File: src/rtl/quat_rot_integrator.sv
// Per-frame quaternion rotation integrator: rot[i] <= angvel[i] * rot[i] for every model,
// evaluated term by term on one shared fixed-point multiplier-accumulator.
module quat_rot_integrator #(
  parameter int N_MODELS     = 4,
  parameter int W            = 16,
  parameter bit AUTO_FRAME   = 1'b1,
  parameter int FRAME_CYCLES = 1000,
  parameter int FC_W         = 16,
  localparam int IW          = (N_MODELS > 1) ? $clog2(N_MODELS) : 1
) (
  input  logic            sysclk,
  input  logic            reset,
  input  logic            cfg_we,
  input  logic            cfg_sel,
  input  logic [IW-1:0]   cfg_idx,
  input  logic [4*W-1:0]  cfg_data,
  input  logic            start,
  input  logic [IW-1:0]   rd_idx,
  output logic [4*W-1:0]  rd_rot,
  output logic            busy,
  output logic            update,
  output logic [FC_W-1:0] frame_count,
  output logic            sat_flag,
  output logic            overrun,
  output logic            cfg_err
);

  localparam int AW = 2*W + 2;
  localparam int TW = (FRAME_CYCLES > 1) ? $clog2(FRAME_CYCLES) : 1;
  localparam logic [4*W-1:0]       IDENT = {W'(2**(W-2)), {(3*W){1'b0}}};
  localparam logic signed [AW-1:0] MAX_V = AW'((2**(W-1)) - 1);
  localparam logic signed [AW-1:0] MIN_V = AW'(-(2**(W-1)));
  localparam logic signed [AW-1:0] HALF  = AW'(2**(W-3));

  typedef enum logic [2:0] {IDLE, LOAD, MAC, WRITE, DONE} state_t;

  state_t state_q, state_d;

  logic [4*W-1:0]         rot_q    [N_MODELS];
  logic [4*W-1:0]         angvel_q [N_MODELS];
  logic signed [W-1:0]    a_q   [4];
  logic signed [W-1:0]    b_q   [4];
  logic signed [W-1:0]    res_q [4];
  logic signed [AW-1:0]   acc_q;
  logic [3:0]             k_q;
  logic [IW-1:0]          idx_q;
  logic [TW-1:0]          timer_q;
  logic [FC_W-1:0]        frame_count_q;
  logic                   sat_q, overrun_q, cfg_err_q;

  logic                   tick, tick_ok, last_model, cfg_idx_ok;
  logic [1:0]             t, c, q;
  logic                   neg;
  logic signed [2*W-1:0]  prod;
  logic signed [AW-1:0]   prod_ext, term, sum, rnd, shifted;
  logic                   clamp_hi, clamp_lo;
  logic signed [W-1:0]    comp_val;

  function automatic logic signed [W-1:0] get_comp(input logic [4*W-1:0] qv, input int p);
    return qv[(3-p)*W +: W];
  endfunction

  assign tick       = AUTO_FRAME ? (timer_q == TW'(FRAME_CYCLES-1)) : start;
  assign tick_ok    = tick && ((state_q == IDLE) || (state_q == DONE));
  assign last_model = (idx_q == IW'(N_MODELS-1));
  assign cfg_idx_ok = (int'(cfg_idx) < N_MODELS);

  assign rd_rot      = (int'(rd_idx) < N_MODELS) ? rot_q[rd_idx] : '0;
  assign frame_count = frame_count_q;
  assign sat_flag    = sat_q;
  assign overrun     = overrun_q;
  assign cfg_err     = cfg_err_q;

  // Term t of component c pairs a[t] with b[t^c]; only the sign pattern needs a table.
  assign t = k_q[1:0];
  assign c = k_q[3:2];
  assign q = t ^ c;

  always_comb begin
    neg = 1'b0;
    case ({c, t})
      4'b00_01, 4'b00_10, 4'b00_11: neg = 1'b1;
      4'b01_11:                     neg = 1'b1;
      4'b10_01:                     neg = 1'b1;
      4'b11_10:                     neg = 1'b1;
      default:                      neg = 1'b0;
    endcase
  end

  assign prod     = a_q[t] * b_q[q];
  assign prod_ext = {{2{prod[2*W-1]}}, prod};
  assign term     = neg ? -prod_ext : prod_ext;
  assign sum      = (t == 2'd0) ? term : acc_q + term;
  assign rnd      = sum + HALF;
  assign shifted  = rnd >>> (W-2);
  assign clamp_hi = (shifted > MAX_V);
  assign clamp_lo = (shifted < MIN_V);

  always_comb begin
    comp_val = shifted[W-1:0];
    if (clamp_hi)      comp_val = MAX_V[W-1:0];
    else if (clamp_lo) comp_val = MIN_V[W-1:0];
  end

  always_ff @(posedge sysclk) begin
    if (reset) state_q <= IDLE;
    else       state_q <= state_d;
  end

  always_comb begin
    state_d = state_q;
    busy    = 1'b0;
    update  = 1'b0;
    case (state_q)
      IDLE: if (tick) state_d = LOAD;
      LOAD: begin
        busy    = 1'b1;
        state_d = MAC;
      end
      MAC: begin
        busy = 1'b1;
        if (k_q == 4'd15) state_d = WRITE;
      end
      WRITE: begin
        busy    = 1'b1;
        state_d = last_model ? DONE : LOAD;
      end
      DONE: begin
        update  = 1'b1;
        state_d = tick ? LOAD : IDLE;
      end
      default: state_d = IDLE;
    endcase
  end

  // A config write and an accepted tick may share a cycle; the write lands before LOAD reads.
  always_ff @(posedge sysclk) begin
    if (reset) begin
      for (int m = 0; m < N_MODELS; m++) begin
        rot_q[m]    <= IDENT;
        angvel_q[m] <= IDENT;
      end
      for (int p = 0; p < 4; p++) begin
        a_q[p]   <= '0;
        b_q[p]   <= '0;
        res_q[p] <= '0;
      end
      acc_q         <= '0;
      k_q           <= '0;
      idx_q         <= '0;
      timer_q       <= '0;
      frame_count_q <= '0;
      sat_q         <= 1'b0;
      overrun_q     <= 1'b0;
      cfg_err_q     <= 1'b0;
    end else begin
      timer_q <= (timer_q == TW'(FRAME_CYCLES-1)) ? '0 : timer_q + TW'(1);

      if (tick && busy) overrun_q <= 1'b1;

      if (cfg_we) begin
        if (busy) begin
          cfg_err_q <= 1'b1;
        end else if (cfg_idx_ok) begin
          if (cfg_sel) angvel_q[cfg_idx] <= cfg_data;
          else         rot_q[cfg_idx]    <= cfg_data;
        end
      end

      case (state_q)
        IDLE: if (tick_ok) idx_q <= '0;
        LOAD: begin
          for (int p = 0; p < 4; p++) begin
            a_q[p] <= get_comp(angvel_q[idx_q], p);
            b_q[p] <= get_comp(rot_q[idx_q], p);
          end
          k_q <= '0;
        end
        MAC: begin
          acc_q <= sum;
          k_q   <= k_q + 4'd1;
          if (t == 2'd3) begin
            res_q[c] <= comp_val;
            if (clamp_hi || clamp_lo) sat_q <= 1'b1;
          end
        end
        WRITE: begin
          rot_q[idx_q] <= {res_q[0], res_q[1], res_q[2], res_q[3]};
          if (!last_model) idx_q <= idx_q + IW'(1);
        end
        DONE: begin
          frame_count_q <= frame_count_q + FC_W'(1);
          if (tick_ok) idx_q <= '0;
        end
        default: ;
      endcase
    end
  end

endmodule

File: config.mk
export PLATFORM = ihp-sg13g2
export DESIGN_NAME = quat_rot_integrator
export DESIGN_NICKNAME = d
export VERILOG_FILES = /design/src/rtl/quat_rot_integrator.sv
export SDC_FILE = /design/constraint.sdc
export NUM_CORES = 2
export LEC_CHECK = 0
export ABC_AREA = 1
export BUFFER_PORTS_ARGS = -buffer_cell sg13g2_buf_2
export CAP_MARGIN = 5
export CORE_MARGIN = 22
export CORE_UTILIZATION = 45
export CTS_CLUSTER_SIZE = 6
export DETAILED_ROUTE_END_ITERATION = 7
export PLACE_DENSITY = 0.67
export RECOVER_POWER = 50
export SKIP_LAST_GASP = 1
export SYNTH_ARGS = -nofsm -noshare
export SYNTH_HDL_FRONTEND = slang
export SYNTH_SLANG_ARGS = --single-unit
File: constraint.sdc
create_clock -name sysclk -period 11.67 [get_ports sysclk]
set_input_delay 0 -clock sysclk [delete_from_list [all_inputs] [get_ports sysclk]]
set_output_delay 0 -clock sysclk [all_outputs]
set_load 0.01 [all_outputs]
==> impl_metrics.toml <==
[sta]
relSlewSlack_pct = 77.05
fmax_mhz = 121.6
timing.final.crit_share_pct = 70.46
clock_skew_ns = 0.04397
setup_ws_ns = 3.447
maxSlewViolCount = 0
period_minus_slack_ns = 8.223
fanout_violations = 1
max_slew.worst_pin.slew_ns = 0.5754
timing.hold.ws_ns = 0.1679
setup_viol = 0
rsz0062_at_grt = "false"
final-hold-violation-count = 0
tns_ns = 0

[die]
die-area_sq_mm = 0.2544
die_w_microns = 504.4
core_area_sq_mm = 0.2103
io_pins = 158
tap_cells = 0
start_util_pct = 45.35
fp.dieH_microns = 504.4
num_rows = 121

[global_routing]
grt_max_degree = 17
grt_pass1_wl_microns = 342200
grtUsageTotal_pct = 11.40
grt_overflow_total = 0
first_global_vias = 47150
grt_antenna_before_repair = 3

[worst_setup_path]
slowest_delay_ns = 0.34
crit_slowest_cell = "nand2_2"
cpLargestDelayFamily = "simple AND/OR/NAND/NOR gates"
path_max_fanout = 8
crit_arrival_ns = 8.49
cp-end-kind = "flop"
critPathRequiredTime_ns = 11.94
cp_num_cells = 63
critPathBufInv = 8
path_common_cell = "nand2_2"
critPathKind = "flop to flop"
r2r_cells = 63
critPathLaunchType = "flop"

[pwr]
fin_total_pwr_mw = 7.337
intPower_mw = 6.042
p_clk_share_pct = 44.1
p_leak_nw = 6851
power_density_mw_per_mm2 = 66.77
pwr-share-comb_pct = 5.3
p_sw_mw = 1.288
seq_power_share_pct = 50.6
max-vdd-ir-drop_uv = 3987
switching_share_pct = 17.56

[place]
dp_hpwl_microns = 186400
gp_congestion = 0.5039
io_buffer_count = 156
preCtsSetupSlack_ns = 3.454
dpl.cell_count = 8006

[final_layout]
num_antenna_cells = 0
nFillCells = 12080
multiInputGateArea_sq_mm = 0.04742
num-nets-final = 8335
layout.cells.non_filler = 8262
register_area_sq_mm = 0.03821
area_delta_synth_final_pct = 15.22
drive_above_1_share_pct = 6.972

[clocking]
post-cts-setup-buffers = 0
cts.sinks = 780
cts_max_path_buffers = 4
cts.htree.levels = 5
insertion_delay_ns = 0.43
cts_root_buffer = "buf_16"
cts_tree = "done"
cts_buffers = 179
clk_pin_slew_worst_paths_ns = 0.02

[drt]
ant_nets = 0
drt_iter0_drc = 3121
detail_route.wl_per_cell_microns = 27.91
drtPass1Iterations = 5
via_per_inst = 5.942
via_count = 49090
wl_microns = 230600
remaining_drc_errors = 0

[synth]
synth_top_area_cell = "dfrbpq_1"
synth_ff_type = "dfrbpq_1"
syn_area_per_cell_sq_um = 13.45
ys_ff_latch = 780
synth-warning-count = 1
synthCells = 7093
synthesis.area_sq_mm = 0.09538
yosys-top-cells-area = "dfrbpq_1 (40%), o21ai_1 (10%), nand2_1 (9.3%)"
synth_top_area_share_pct = 40.07
ys_seq_area_share_pct = 40.07
synthDistinctLibCells = 39

[flow_run]
drv_cap = 0

[min_path]
whs_path_depth = 6
min_path_type = "input port to flop"

[run_status]
violations = "fanout limit"
status = "finished, violations left"
==> worst paths after layout <==
check,startpoint,slack [ns],to
worst min register to register,timer_q[0],0.27,timer_q[0]
worst max register to register,k_q[0],3.45,res_q[3][8]
worst min-delay path,cfg_sel,0.17,angvel_q[1][62]
worst max-delay path,k_q[0],3.45,res_q[3][8]
==> metrics by stage <==
| step | util (%) | area [sq um] |
|---|---|---|
| after CTS | 52.30 | 110000 |
| after global placement | 47.84 | 100600 |
| final | 52.25 | 109900 |
| after global routing | 52.25 | 109900 |
| after detailed placement | 47.84 | 100600 |
| after floorplan | - | 101000 |
==> layer usage <==
metal / global-route usage [%] / share of wire (%) / routed length [microns] / up-vias
Metal1: - / - / - / 25110
Metal2: 27.78 / 50 / 115400 / 22240
Metal3: 18.18 / 44 / 100900 / 1706
Metal4: 0.6098 / 6.1 / 13990 / 34
Metal5: 0 / 0.13 / 297 / -
==> layout make-up <==
type                       instances  share of cell area (%)
multi-input combinational       5042                   43.15
sequential                       780                   34.77
clock buffer                     181                   7.471
timing repair buffer             760                   5.754
tie                              780                   5.151
inverter                         719                   3.707
==> worst reg2reg max path, delay by kind of cell (launching register included) <==
family                 cells  stage delay, ns
buffers and inverters      8            1.32
XOR/XNOR                   5            0.81
AND/OR/NAND/NOR           48            5.37
flip-flops                 1            0.29
AO/OA/AOI/OAI              2            0.28
==> what timing repair did <==
action | 4_1_cts | 5_1_grt
gates resized for setup | 0 | 0
hold buffers | 72 | 3
hold endpoints to repair | 302 | 3
endpoints found under the setup margin | 0 | 0
==> power by group through the flow <==
stage	combinational (mW)	clock, mW	sequential, mW
floorplan	0.257	0	3.73
global placement	0.366	0	3.74
detailed placement	0.372	0	3.74
CTS	0.388	3.23	3.71
global route	0.433	3.35	3.72
finish	0.392	3.23	3.71
==> logic make-up (layout without fill, tap and decap cells) <==
group | Yosys count | in the layout | share of synthesized area (%)
AOI/OAI and AO/OA | 1968 | 1968 | 19.46
xor gates and xnor gates | 581 | 581 | 8.843
buffers and inverters | 1270 | 1660 | 10.21
DFF | 780 | 780 | 40.07
other | 1 | 780 | 0.007610
and+or+nand+nor | 2493 | 2493 | 21.41
==> cell usage after synthesis (88+ instances only) <==
cell and instances:
nand2_2 235, inv_1 689, a22oi_1 163, nor2_1 320
xnor2_1 285, a21o_1 91, nor2b_1 91, o21ai_1 1069
dfrbpq_1 780, buf_1 436, a21oi_1 629, and2_1 88
nand3_1 342, xor2_1 296, nand2_1 1223
==> flip-flops by register name, indices dropped and copies added (netlist names), named ones only <==
name,count
cfg_err,1
sat_flag,1
state_q,3
timer_q,10
b_q,64
res_q,64
rot_q,256
angvel_q,256
frame_count,16
a_q,64
acc_q,34
idx_q,2
k_q,4
overrun,1
==> cell usage in the layout, fill, tap and decap left out, drive strengths merged, types with 89 or more instances in the layout <==
cell,instances
nand2,1458
o21ai,1069
buf,866
dfrbpq,780
tiehi,780
inv,719
a21oi,644
nor2,348
nand3,342
xor2,296
xnor2,285
a22oi,163
nor2b,95
nand2b,93
a21o,91
and2,89
(Power assumes the default switching activity.)
